--- src/rtl/lfsr_prbs_stream_if.sv ---
// ---------------------------------------------------------------------------
// lfsr_prbs_stream_if
//
// Purpose: bundles the control inputs and the output stream of
// lfsr_prbs_stream so the generator and its user share a single port.
//
// Handshake: a chunk moves from the generator to the consumer on a rising
// clock edge where out_valid and out_ready are both high. While out_valid is
// high and out_ready is low, out_data stays stable until it is accepted.
// out_valid never depends combinationally on out_ready.
//
// Signals (master = the block's user, slave = the generator):
//   load       user -> gen   synchronous seed-load strobe
//   seed       user -> gen   value loaded on load
//   taps       user -> gen   tap mask, used by every step
//   mode       user -> gen   0 = Fibonacci, 1 = Galois
//   en         user -> gen   run enable
//   out_ready  user -> gen   consumer accepts the current chunk
//   out_valid  gen  -> user  chunk available
//   out_data   gen  -> user  chunk, bit 0 = earliest bit
//   lfsr_state gen  -> user  current state register
//   lockup     gen  -> user  all-zero state detected
//   chunk_cnt  gen  -> user  chunks accepted since reset/load
//   fsm_state  gen  -> user  debug view of the control FSM
// ---------------------------------------------------------------------------
interface lfsr_prbs_stream_if #(
    parameter int WIDTH = 16,
    parameter int STEP  = 1,
    parameter int CNT_W = 32
);
    logic             load;
    logic [WIDTH-1:0] seed;
    logic [WIDTH-1:0] taps;
    logic             mode;
    logic             en;
    logic             out_ready;
    logic             out_valid;
    logic [STEP-1:0]  out_data;
    logic [WIDTH-1:0] lfsr_state;
    logic             lockup;
    logic [CNT_W-1:0] chunk_cnt;
    logic [1:0]       fsm_state;

    modport master (
        output load, seed, taps, mode, en, out_ready,
        input  out_valid, out_data, lfsr_state, lockup, chunk_cnt, fsm_state
    );

    modport slave (
        input  load, seed, taps, mode, en, out_ready,
        output out_valid, out_data, lfsr_state, lockup, chunk_cnt, fsm_state
    );
endinterface

--- src/rtl/lfsr_prbs_stream.sv ---
// ---------------------------------------------------------------------------
// lfsr_prbs_stream
//
// Purpose: PRBS generator producing STEP bits per clock from a WIDTH-bit LFSR
// in either Fibonacci or Galois form (selected at run time), delivered as a
// registered valid/ready stream. Seeds are loaded by strobe and an all-zero
// state is flagged as lock-up.
//
// Ports:
//   clk  rising-edge clock
//   rst  asynchronous active-high reset
//   bus  lfsr_prbs_stream_if.slave (controls, output stream, status, FSM debug)
//
// Parameters: WIDTH (>=3), STEP (1..WIDTH), SEED_DEFAULT (nonzero reset
// state), CNT_W (accepted-chunk counter width).
//
// Optional build macro: LFSR_AUTO_RESEED_EN. When defined, a zero state is
// replaced by SEED_DEFAULT on the following cycle with a one-cycle lockup
// pulse instead of parking in LOCKED.
// ---------------------------------------------------------------------------
module lfsr_prbs_stream #(
    parameter int               WIDTH        = 16,
    parameter int               STEP         = 1,
    parameter logic [WIDTH-1:0] SEED_DEFAULT = WIDTH'(1),
    parameter int               CNT_W        = 32
) (
    input logic               clk,
    input logic               rst,
    lfsr_prbs_stream_if.slave bus
);

    typedef enum logic [1:0] {
        ST_IDLE   = 2'd0,
        ST_RUN    = 2'd1,
        ST_LOCKED = 2'd2
    } fsm_t;

    fsm_t             fsm_q, fsm_d;
    logic [WIDTH-1:0] state_q, state_d;
    logic             out_valid_q, out_valid_d;
    logic [STEP-1:0]  out_data_q, out_data_d;
    logic             lockup_q, lockup_d;
    logic [CNT_W-1:0] chunk_cnt_q, chunk_cnt_d;

    logic [WIDTH-1:0] walk;       // state threaded through the STEP chained steps
    logic [WIDTH-1:0] state_adv;  // state after a full chunk
    logic [STEP-1:0]  chunk;
    logic             adv;
    logic             accept;
    logic             zero_state;

    // One LFSR step; the emitted bit is s[0] in both forms.
    function automatic logic [WIDTH-1:0] lfsr_step(
        input logic [WIDTH-1:0] s,
        input logic [WIDTH-1:0] t,
        input logic             galois
    );
        if (galois) begin
            return {1'b0, s[WIDTH-1:1]} ^ (s[0] ? t : '0);
        end
        return {^(t & s), s[WIDTH-1:1]};
    endfunction

    // Unrolled chain of STEP steps straight from the state register.
    always_comb begin
        walk  = state_q;
        chunk = '0;
        for (int i = 0; i < STEP; i++) begin
            chunk[i] = walk[0];
            walk     = lfsr_step(walk, bus.taps, bus.mode);
        end
        state_adv = walk;
    end

    always_comb begin
        fsm_d       = fsm_q;
        state_d     = state_q;
        out_valid_d = out_valid_q;
        out_data_d  = out_data_q;
        lockup_d    = lockup_q;
        chunk_cnt_d = chunk_cnt_q;

        zero_state = (state_q == '0);
        accept     = out_valid_q && bus.out_ready;
        // A zero state is diverted to lock-up handling rather than stepped.
        adv        = (fsm_q == ST_RUN) && bus.en && (!out_valid_q || bus.out_ready)
                     && !zero_state;

        if (bus.load) begin
            // Load wins over everything: any pending chunk is discarded.
            chunk_cnt_d = '0;
            out_valid_d = 1'b0;
            if (bus.seed == '0) begin
`ifdef LFSR_AUTO_RESEED_EN
                state_d  = SEED_DEFAULT;
                lockup_d = 1'b1;
                fsm_d    = bus.en ? ST_RUN : ST_IDLE;
`else
                state_d  = '0;
                lockup_d = 1'b1;
                fsm_d    = ST_LOCKED;
`endif
            end else begin
                state_d  = bus.seed;
                lockup_d = 1'b0;
                fsm_d    = bus.en ? ST_RUN : ST_IDLE;
            end
        end else begin
`ifdef LFSR_AUTO_RESEED_EN
            // lockup is a single-cycle pulse in this build.
            lockup_d = 1'b0;
`endif
            if (accept) begin
                chunk_cnt_d = chunk_cnt_q + CNT_W'(1);
            end

            if (adv) begin
                out_data_d  = chunk;
                out_valid_d = 1'b1;
                state_d     = state_adv;
            end else if (accept) begin
                out_valid_d = 1'b0;
            end

            // Zero can arrive via non-primitive taps; checked in IDLE too so a
            // stream that stops right after reaching zero is still flagged.
            if ((fsm_q != ST_LOCKED) && zero_state) begin
                out_valid_d = 1'b0;
`ifdef LFSR_AUTO_RESEED_EN
                state_d  = SEED_DEFAULT;
                lockup_d = 1'b1;
                fsm_d    = bus.en ? ST_RUN : ST_IDLE;
`else
                lockup_d = 1'b1;
                fsm_d    = ST_LOCKED;
`endif
            end else begin
                case (fsm_q)
                    ST_IDLE: begin
                        if (bus.en) begin
                            fsm_d = ST_RUN;
                        end
                    end
                    ST_RUN: begin
                        if (!bus.en && (!out_valid_q || bus.out_ready)) begin
                            fsm_d = ST_IDLE;
                        end
                    end
                    ST_LOCKED: begin
                        out_valid_d = 1'b0;
                        lockup_d    = 1'b1;
                    end
                    default: begin
                        fsm_d = ST_IDLE;
                    end
                endcase
            end
        end
    end

    always_ff @(posedge clk or posedge rst) begin
        if (rst) begin
            fsm_q       <= ST_IDLE;
            state_q     <= SEED_DEFAULT;
            out_valid_q <= 1'b0;
            out_data_q  <= '0;
            lockup_q    <= 1'b0;
            chunk_cnt_q <= '0;
        end else begin
            fsm_q       <= fsm_d;
            state_q     <= state_d;
            out_valid_q <= out_valid_d;
            out_data_q  <= out_data_d;
            lockup_q    <= lockup_d;
            chunk_cnt_q <= chunk_cnt_d;
        end
    end

    assign bus.out_valid  = out_valid_q;
    assign bus.out_data   = out_data_q;
    assign bus.lfsr_state = state_q;
    assign bus.lockup     = lockup_q;
    assign bus.chunk_cnt  = chunk_cnt_q;
    assign bus.fsm_state  = fsm_q;

endmodule

--- src/flat_wrapper.sv ---
// flat-port wrapper written by rule: the top's interface ports become plain ports
module lfsr_prbs_stream_flat 
#(
    parameter int               WIDTH        = 16,
    parameter int               STEP         = 1,
    parameter logic [WIDTH-1:0] SEED_DEFAULT = WIDTH'(1),
    parameter int               CNT_W        = 32
)
  (clk, rst, bus_load, bus_seed, bus_taps, bus_mode, bus_en, bus_out_ready, bus_out_valid, bus_out_data, bus_lfsr_state, bus_lockup, bus_chunk_cnt, bus_fsm_state);
  lfsr_prbs_stream_if #(.WIDTH(WIDTH), .STEP(STEP), .CNT_W(CNT_W)) bus_i ();
  input logic clk;
  input logic rst;
  input wire logic [$bits(bus_i.load)-1:0] bus_load;
  input wire logic [$bits(bus_i.seed)-1:0] bus_seed;
  input wire logic [$bits(bus_i.taps)-1:0] bus_taps;
  input wire logic [$bits(bus_i.mode)-1:0] bus_mode;
  input wire logic [$bits(bus_i.en)-1:0] bus_en;
  input wire logic [$bits(bus_i.out_ready)-1:0] bus_out_ready;
  output wire logic [$bits(bus_i.out_valid)-1:0] bus_out_valid;
  output wire logic [$bits(bus_i.out_data)-1:0] bus_out_data;
  output wire logic [$bits(bus_i.lfsr_state)-1:0] bus_lfsr_state;
  output wire logic [$bits(bus_i.lockup)-1:0] bus_lockup;
  output wire logic [$bits(bus_i.chunk_cnt)-1:0] bus_chunk_cnt;
  output wire logic [$bits(bus_i.fsm_state)-1:0] bus_fsm_state;
  assign bus_i.load = bus_load;
  assign bus_i.seed = bus_seed;
  assign bus_i.taps = bus_taps;
  assign bus_i.mode = bus_mode;
  assign bus_i.en = bus_en;
  assign bus_i.out_ready = bus_out_ready;
  assign bus_out_valid = bus_i.out_valid;
  assign bus_out_data = bus_i.out_data;
  assign bus_lfsr_state = bus_i.lfsr_state;
  assign bus_lockup = bus_i.lockup;
  assign bus_chunk_cnt = bus_i.chunk_cnt;
  assign bus_fsm_state = bus_i.fsm_state;
  lfsr_prbs_stream #(.WIDTH(WIDTH), .STEP(STEP), .SEED_DEFAULT(SEED_DEFAULT), .CNT_W(CNT_W)) u_core (.clk(clk), .rst(rst), .bus(bus_i));
endmodule
--- config.mk ---
export PLATFORM = ihp-sg13g2
export DESIGN_NAME = lfsr_prbs_stream_flat
export DESIGN_NICKNAME = d
export VERILOG_FILES = /design/src/rtl/lfsr_prbs_stream_if.sv /design/src/rtl/lfsr_prbs_stream.sv /design/src/flat_wrapper.sv
export SDC_FILE = /design/constraint.sdc
export NUM_CORES = 1
export LEC_CHECK = 0
export ABC_AREA = 1
export CAP_MARGIN = 40
export CELL_PAD_IN_SITES_DETAIL_PLACEMENT = 0
export CELL_PAD_IN_SITES_GLOBAL_PLACEMENT = 1
export CORE_MARGIN = 20
export CORE_UTILIZATION = 51
export DETAILED_ROUTE_END_ITERATION = 6
export DONT_BUFFER_PORTS = 1
export PLACE_DENSITY_LB_ADDON = 0.1
export REMOVE_ABC_BUFFERS = 1
export SYNTH_ARGS = -nofsm -noshare
export SYNTH_HDL_FRONTEND = slang
export SYNTH_SLANG_ARGS = --single-unit
--- constraint.sdc ---
create_clock -name clk -period 2.3 [get_ports clk]
set_input_delay 0.23 -clock clk [delete_from_list [all_inputs] [get_ports clk]]
set_output_delay 0.23 -clock clk [all_outputs]
set_load 0.005 [all_outputs]
==> impl_metrics.toml, run 1 <==
[run_status]
status = "finished clean"

[yosys]
synth_area_leaders = "dfrbpq_1 (47%), nand2_1 (15%), xnor2_1 (7.1%), nor2_1 (5.5%), nor3_1 (5.2%)"
yosysTopAreaCellShare_pct = 46.9
synthCells = 398
ys_ff_latch = 53
synth_mux_area_share_pct = 0
synth_warnings = 1
synth_comb_area_leader = "simple AND/OR/NAND/NOR gates"
netlist_area_mm2 = 0.00554
synthFlopType = "dfrbpq_1"
synth_seq_area_share_pct = 46.9
synth_xor_area_share_pct = 8.65
synthSimpleGateAreaFrac_pct = 36.3
synth-compound-area-share_pct = 3.18
postSynthAreaPerCell_um2 = 13.9
synth_top_cell_by_area = "dfrbpq_1"
synth_cell_types = 24

[finish]
diodes = 0
final_cell_mix = "nand2_1 (117), dfrbpq_1 (53), nor2_1 (42), inv_1 (37), nor3_1 (32)"
final_common_cell = "nand2_1"
fin_nets = 453
syn_to_final_growth_pct = 3.41
fin_area_mm2 = 0.00573
drive_gt1_share_pct = 6.25

[sta]
slew_violations = 0
setup_viol = 0
max-slew-margin-rel_pct = 90.2
hold_violations = 0
fmax_mhz = 643
rsz0062_at_grt = "false"
fanout_violations = 0
finalCritPeriodShare_pct = 67.6
worstMarginPinSlew_ns = 0.245
setup_tns_ns = 0
min_period_ns = 1.56
finClkSkew_ns = 0.00528

[place]
place_area_mm2 = 0.00558
gp_congestion = 0.558
post-dp-hpwl_um = 8730
io_buffer_count = 0

[setup_path]
critical_path_arrival_ns = 1.66
crit_required_ns = 2.41
crit_slowest_cell = "dfrbpq_1"
end_kind = "flop"
crit_path_max_incr_delay_ns = 0.23
crit_path_cell_trace = "nor2_1 -> nand3_1 -> nor4_1 -> nand2b_1 -> nand2_1 -> inv_1 -> buf_1 -> buf_1 -> a22oi_1 -> o21ai_1"
crit_fanout = 8
cp_common_cell = "buf_1"
worst_setup_path_start_kind = "flop"
critical_path_class = "flop to flop"

[drt]
metal2Wirelength_um = 5710
via_count = 2398
finalWirelength_um = 10900
metal3_wirelength_um = 4970
drc = 0
via_per_inst = 5.76
wire_per_inst_um = 26.1
wl_metal4_um = 205
drt-initial-drc-count = 88
ant_nets = 0
first_pass_iters = 4

[clocking]
cts_resized = 0
clock-root-buffer = "buf_4"
h-tree-depth = 3
cts_tree = "done"
cts_setup_buffers = 0
cts_buffer_depth = 2
numCtsBuffers = 9
path_clk_slew_ns = 0.05
clock_latency_ns = 0.23
cts_hold_buf = 0
clkSinkCount = 53

[global_routing]
grt_usage_pct = 7.07
grt_pass1_vias = 2419
antenna_found_initial = 0
gr-total-overflow = 0
grt_pass1_wl_um = 16600
grt_max_degree = 46

[hold_path]
hp-class = "input port to flop"

[die]
core-area_mm2 = 0.0102
design.die.area_mm2 = 0.0208
die-height_um = 144
well_tap_count = 0
initial_core_util_pct = 54.3
rows = 26
boundaryPins = 91
die_x_um = 144

[run]
max-cap-violations = 0

[power]
ir_worst_vdd_mv = 3.45
power.density_mw_per_mm2 = 324
leakage_nw = 293
==> layout make-up <==
type                            instances  area [µm²]
Clock buffer                            9         131
Clock inverter                          3        16.3
Fill cell                             594        4460
Inverter                               38         214
Multi-Input combinational cell        299        2670
Sequential cell                        53        2600
Timing Repair Buffer                   14         102
==> metrics by stage <==
| step | utilization, % | total power [mW] | hold slack (ns) | instances | setup slack, ns |
|---|---|---|---|---|---|
| 2_1_floorplan | - | 1.48 | 0.284 | 390 | 0.934 |
| 3_3_place_gp | 54.8 | 1.53 | 0.306 | 404 | 0.850 |
| 3_5_place_dp | 54.8 | 1.53 | 0.308 | 404 | 0.758 |
| 4_1_cts | 56.2 | 1.87 | 0.0520 | 416 | 0.734 |
| 5_1_grt | 56.2 | 1.93 | 0.0395 | 416 | 0.600 |
| 6_report | 56.2 | 1.85 | 0.0497 | 416 | 0.744 |
==> report_power, final <==
part / switching (mW) / internal [mW]
clock: 0.195 / 0.148
combinational: 0.103 / 0.0794
sequential: 0.0412 / 1.29
==> critical path, delay by kind of cell (launching register included) <==
family          cells  cell delay [ns]
flops               1             0.23
simple gates        5             0.60
compound gates      2             0.14
buf+inv             3             0.45
==> cell families after synthesis <==
kind of cell,Yosys count
compound gates,19
xor+xnor,33
buf+inv,46
flops,53
simple gates,247
==> cells in the mapped netlist (6+ instances only) <==
library cell	instances
xor2_1	6
a21oi_1	10
xnor2_1	27
inv_1	34
dfrbpq_1	53
o21ai_1	7
buf_1	7
nand3_1	22
nor2_1	42
nand2_1	117
nor3_1	32
==> routing by layer <==
metal,share of wire [%],GRT usage [%],up-vias
Metal5,0,0,-
Metal4,1.9,0,0
Metal3,46,11.3,27
Metal2,52,17.7,1025
Metal1,-,-,1346
==> path summary, 6_finish.rpt <==
| kind | endpoint | slack [ns] | cells past startpoint | start |
|---|---|---|---|---|
| setup / recovery | u_core.bus.lfsr_state[0]$_DFFE_PP1P_ | 0.74 | 10 | u_core.bus.lfsr_state[2]$_DFFE_PP0P_ |
| hold / removal | u_core.bus.chunk_cnt[30]$_DFFE_PP0P_ | 0.05 | 1 | bus_load |
| setup reg to reg | u_core.bus.lfsr_state[0]$_DFFE_PP1P_ | 0.74 | 10 | u_core.bus.lfsr_state[2]$_DFFE_PP0P_ |
| hold reg to reg | u_core.bus.lockup$_DFFE_PP0P_ | 0.33 | 2 | u_core.bus.lockup$_DFFE_PP0P_ |
| max in group asynchronous | u_core.bus.lfsr_state[11]$_DFFE_PP0P_ | 1.47 | 4 | rst |
| min in group asynchronous | u_core.bus.chunk_cnt[21]$_DFFE_PP0P_ | 0.20 | 1 | rst |
==> flip-flops by register name, indices dropped and copies added (netlist names) <==
| name | count |
|---|---|
| u_core.bus.out_data | 1 |
| u_core.bus.fsm_state | 2 |
| u_core.bus.lfsr_state | 16 |
| u_core.bus.chunk_cnt | 32 |
| u_core.bus.out_valid | 1 |
| u_core.bus.lockup | 1 |
Note: power is estimated with default switching activity, not from simulation.
==> inputs of run 2 (changes only) <==
Settings changed: CORE_UTILIZATION 51 to 47.
Clock period 2.3 ns to 1.46 ns, I/O delays scaled along.
==> impl_metrics.toml, run 2 (same netlist as run 1, synthesis figures left out) <==
[power]
switching_share_pct = 18.6
internal_power_mw = 2.40
ir_worst_vdd_mv = 3.33
clkPwrFrac_pct = 18.5
power.density_mw_per_mm2 = 493
combPwrFrac_pct = 11.6
power.total_mw = 2.95
seq_power_share_pct = 70.0
leakage_nw = 359
switchingPower_uw = 548

[die]
rows = 28
die_x_um = 149
boundaryPins = 91
initial_core_util_pct = 48.4
core-area_mm2 = 0.0114
well_tap_count = 0
die-height_um = 149
design.die.area_mm2 = 0.0221

[hold_path]
hold_start = "bus_load"
hp-class = "input port to flop"
min_path_cells = 2
worstHoldEndpoint = "u_core.bus.lfsr_state[1]$_DFFE_PP0P_"

[finish]
syn_to_final_growth_pct = 8.06
drive_gt1_share_pct = 8.14
final_util_pct = 52.3
largest_reg_flops = 32
fin_area_mm2 = 0.00598
final-seq-area_mm2 = 0.00261
diodes = 0
final_cell_mix = "nand2_1 (117), dfrbpq_1 (47), nor2_1 (42), inv_1 (37), buf_1 (32)"
multi_input_area_mm2 = 0.00267
final_cells = 442
nFillCells = 671
fin_nets = 479
final_common_cell = "nand2_1"

[setup_path]
critical_path_arrival_ns = 1.43
reg2reg_to = "u_core.bus.chunk_cnt[24]$_DFFE_PP0P_"
r2r_slack_ns = 0.14
r2r-start = "u_core.bus.chunk_cnt[1]$_DFFE_PP0P_"
critical_path_class = "flop to flop"
end_kind = "flop"
worst_setup_path_start_kind = "flop"
crit_required_ns = 1.57
r2r_cells = 12
crit_fanout = 4

[drt]
metal2Wirelength_um = 5950
metal3_wirelength_um = 5200
first_pass_iters = 4
wire_per_inst_um = 25.4
finalWirelength_um = 11200
via_per_inst = 5.74
ant_nets = 0
via_count = 2538
drt-initial-drc-count = 66
wl_metal4_um = 84
drc = 0

[sta]
min_period_ns = 1.32
hold_violations = 0
setup_viol = 0
fmax_mhz = 755
finalCritPeriodShare_pct = 90.7
fanout_violations = 2
worstMarginPinSlew_ns = 0.288
slew_violations = 0
max-slew-margin-rel_pct = 88.5
finClkSkew_ns = 0.00621
setup_tns_ns = 0

[place]
gp_congestion = 0.528
post-dp-hpwl_um = 8880
placedCellCount = 416
place_area_mm2 = 0.00567
io_buffer_count = 0

[clocking]
h-tree-depth = 3
cts_buffer_depth = 2
numCtsBuffers = 9
cts_tree = "done"
clock_latency_ns = 0.23
clock-root-buffer = "buf_4"
clkSinkCount = 53
path_clk_slew_ns = 0.05

[run_status]
status = "complete, but fails checks"
failed_checks = "max-fanout violations"

[global_routing]
grt_pass1_wl_um = 17500
grt_max_degree = 46
grt_pass1_vias = 2638
grt_usage_pct = 7.14
antenna_found_initial = 0
gr-total-overflow = 0

[run]
max-cap-violations = 0
==> run 2: cell types whose count changed in the layout (fill, tap and decap cells not counted), sizes merged <==
cell,before,now
buf,23,44
dlygate4sd3,0,5
==> run 2: timing repair <==
item	in CTS	in global routing
hold buffers	2	3
gates resized for setup	0	7
setup buffers	0	9
hold endpoints to repair	2	14
setup endpoints to repair	0	3
==> run 2: area by class of cell <==
class	instances	share of cell area (%)
inverter	38	3.58
clock inverter	3	0.273
timing repair buffer	40	5.70
sequential	53	43.6
multi-input combinational	299	44.7
clock buffer	9	2.18
==> run 2: layer usage <==
layer / part of all wire, % / up-vias / track usage [%]
Metal5: 0.062 / - / 0
Metal1: - / 1391 / -
Metal3: 46 / 17 / 11.6
Metal4: 0.75 / 2 / 0
Metal2: 53 / 1128 / 17.7
==> run 2: worst max path at each step <==
stage | startpoint | to | slack [ns] | cells past startpoint
after CTS | u_core.bus.chunk_cnt[1]$_DFFE_PP0P_ | u_core.bus.chunk_cnt[31]$_DFFE_PP0P_ | 0.11 | 12
after global routing | u_core.bus.chunk_cnt[5]$_DFFE_PP0P_ | u_core.bus.chunk_cnt[24]$_DFFE_PP0P_ | -0.02 | 11
after detailed placement | u_core.bus.chunk_cnt[1]$_DFFE_PP0P_ | u_core.bus.chunk_cnt[31]$_DFFE_PP0P_ | 0.12 | 12
final | u_core.bus.chunk_cnt[1]$_DFFE_PP0P_ | u_core.bus.chunk_cnt[24]$_DFFE_PP0P_ | 0.14 | 12
after global placement | u_core.bus.chunk_cnt[1]$_DFFE_PP0P_ | u_core.bus.chunk_cnt[31]$_DFFE_PP0P_ | 0.17 | 12
after floorplan | rst | u_core.bus.chunk_cnt[0]$_DFFE_PP0P_ | 0.18 | 1
==> run 2: per-stage QoR <==
stage | hold WS [ns] | setup slack (ns)
after global routing | 0.0148 | -0.0230
after floorplan | 0.205 | 0.178
after CTS | 0.00244 | 0.105
after detailed placement | 0.224 | 0.124
final | 0.0368 | 0.136
after global placement | 0.223 | 0.169
==> run 2: power groups by stage <==
stage	registers (mW)	logic, mW	clock network [mW]
floorplan	2.10	0.232	0
global route	2.07	0.391	0.612
global placement	2.09	0.326	0
CTS	2.07	0.333	0.568
detailed placement	2.09	0.328	0
finish	2.07	0.341	0.546
==> run 2: critical path, stage by stage (launching register included) <==
cell	delay, ns
dfrbpq_2	0.22
nand2_2	0.06
nor3_2	0.10
nand2_2	0.08
nor2_2	0.11
nand2_2	0.10
nor3_2	0.15
buf_1	0.11
buf_1	0.07
buf_1	0.06
buf_1	0.06
buf_1	0.06
nor3_1	0.03
==> inputs of run 3 (changes only) <==
Settings changed: MAX_ROUTING_LAYER set to Metal4.
==> impl_metrics.toml, run 3 (same netlist as run 1, synthesis figures left out) <==
[place]
gp_congestion = 0.655
placedCellCount = 416
io_buffer_count = 0
post-dp-hpwl_um = 8880

[drt]
ant_nets = 0
drc = 0
via_count = 2520
drt-initial-drc-count = 82
first_pass_iters = 4
wire_per_inst_um = 25.3
via_per_inst = 5.71
finalWirelength_um = 11200

[hold_path]
hp-class = "input port to flop"

[finish]
largest_reg_flops = 32
diodes = 0
final_cells = 441
fin_nets = 478
final_common_cell = "nand2_1"
syn_to_final_growth_pct = 7.77
final_cell_mix = "nand2_1 (117), dfrbpq_1 (47), nor2_1 (42), inv_1 (37), buf_1 (32)"
drive_gt1_share_pct = 8.16

[setup_path]
cp_common_cell = "buf_1"
critical_path_class = "flop to flop"
end_kind = "flop"
crit_fanout = 5
crit_path_max_incr_delay_ns = 0.23
worst_setup_path_start_kind = "flop"
crit_slowest_cell = "dfrbpq_1"
crit_required_ns = 1.58
cp_num_buf_inv = 5
critical_path_arrival_ns = 1.44
worst_path_dominant_cell_family = "simple AND/OR/NAND/NOR gates"
crit_path_cell_trace = "nand2_1 -> nor3_2 -> nand2_2 -> nor3_2 -> buf_1 -> buf_1 -> buf_1 -> buf_1 -> buf_1 -> nor3_1"

[power]
switchingPower_uw = 544
seq_power_share_pct = 70.1
switching_share_pct = 18.5
ir_worst_vdd_mv = 3.29
leakage_nw = 360
power.density_mw_per_mm2 = 494
clkPwrFrac_pct = 18.5
internal_power_mw = 2.40
combPwrFrac_pct = 11.4

[die]
die_x_um = 149
die-height_um = 149
design.die.area_mm2 = 0.0221
boundaryPins = 91
core-area_mm2 = 0.0114
initial_core_util_pct = 48.4
rows = 28
well_tap_count = 0

[global_routing]
grt.metal3_usage_pct = 11.6
grt_usage_pct = 9.94
antenna_found_initial = 0
busiest_layer = "Metal2"
gr-total-overflow = 0
grt_pass1_wl_um = 17500
grt_use_metal2_pct = 17.7
grt_pass1_vias = 2657
grt_max_degree = 46
grt_util_metal4_pct = 0

[clocking]
clock_latency_ns = 0.23
numCtsBuffers = 9
path_clk_slew_ns = 0.05
cts_tree = "done"
h-tree-depth = 3
clkSinkCount = 53
cts_buffer_depth = 2
clock-root-buffer = "buf_4"

[sta]
max-slew-margin-rel_pct = 89.9
fmax_mhz = 757
holdWs_ns = -0.0166
finalCritPeriodShare_pct = 90.4
worstMarginPinSlew_ns = 0.252
min_period_ns = 1.32
setup_viol = 0
finClkSkew_ns = 0.00619
slew_violations = 0
fanout_violations = 0
setup_tns_ns = 0
hold_violations = 21

[run_status]
failed_checks = "negative hold slack"
status = "complete, but fails checks"

[run]
max-cap-violations = 0
## run 3: cell type report
type / instances / area [µm²]
Clock inverter: 3 / 16.3
Timing Repair Buffer: 39 / 325
Clock buffer: 9 / 131
Sequential cell: 53 / 2610
Multi-Input combinational cell: 299 / 2670
Fill cell: 671 / 5460
Inverter: 38 / 214
## run 3: per-stage QoR
step                      setup WS, ns  util (%)  area (µm²)  hold slack, ns  power (mW)
after floorplan                  0.178         -        5480           0.205        2.33
after global placement           0.169      49.6        5670           0.223        2.42
after detailed placement         0.124      49.6        5670           0.224        2.42
after CTS                        0.105      51.2        5850         0.00244        2.97
after global routing           -0.0119      52.2        5970         0.00368        3.06
final                            0.140      52.2        5970         -0.0166        2.95
## run 3: what timing repair did
action | in CTS | in global routing
endpoints found under the setup margin | 0 | 3
hold endpoints to repair | 2 | 5
resized for setup | 0 | 7
hold buffers | 2 | 2
setup buffers | 0 | 9
## run 3: layer usage
layer   vias to the layer above  wire, µm  share of wire (%)
Metal2                     1124      6000                 54
Metal1                     1386         -                  -
Metal3                       10      5110                 46
Metal4                        0        53               0.47
Metal5                        -         0                  0
## run 3: path summary, 6_finish.rpt
path / endpoint / startpoint / slack [ns] / depth (start not counted)
max: u_core.bus.chunk_cnt[24]$_DFFE_PP0P_ / u_core.bus.out_valid$_DFFE_PP0P_ / 0.14 / 10
min: u_core.bus.chunk_cnt[16]$_DFFE_PP0P_ / bus_load / -0.02 / 1
max reg2reg: u_core.bus.chunk_cnt[24]$_DFFE_PP0P_ / u_core.bus.out_valid$_DFFE_PP0P_ / 0.14 / 10
min reg2reg: u_core.bus.chunk_cnt[12]$_DFFE_PP0P_ / u_core.bus.chunk_cnt[12]$_DFFE_PP0P_ / 0.31 / 1
max in group asynchronous: u_core.bus.chunk_cnt[4]$_DFFE_PP0P_ / rst / 0.79 / 3
min in group asynchronous: u_core.bus.chunk_cnt[30]$_DFFE_PP0P_ / rst / 0.22 / 1
## run 3: power by group through the flow
stage	Sequential [mW]	Combinational (mW)	Clock [mW]
6_report	2.07	0.335	0.545
3_3_place_gp	2.09	0.326	0
4_1_cts	2.07	0.333	0.568
3_5_place_dp	2.09	0.328	0
2_1_floorplan	2.10	0.232	0
5_1_grt	2.07	0.384	0.610
## run 3: worst reg2reg max path: cells and delay by family (launching register included)
kind                   cells  stage delay, ns
buffers and inverters      5            0.36
flip-flops                 1            0.23
AND/OR/NAND/NOR            5            0.62
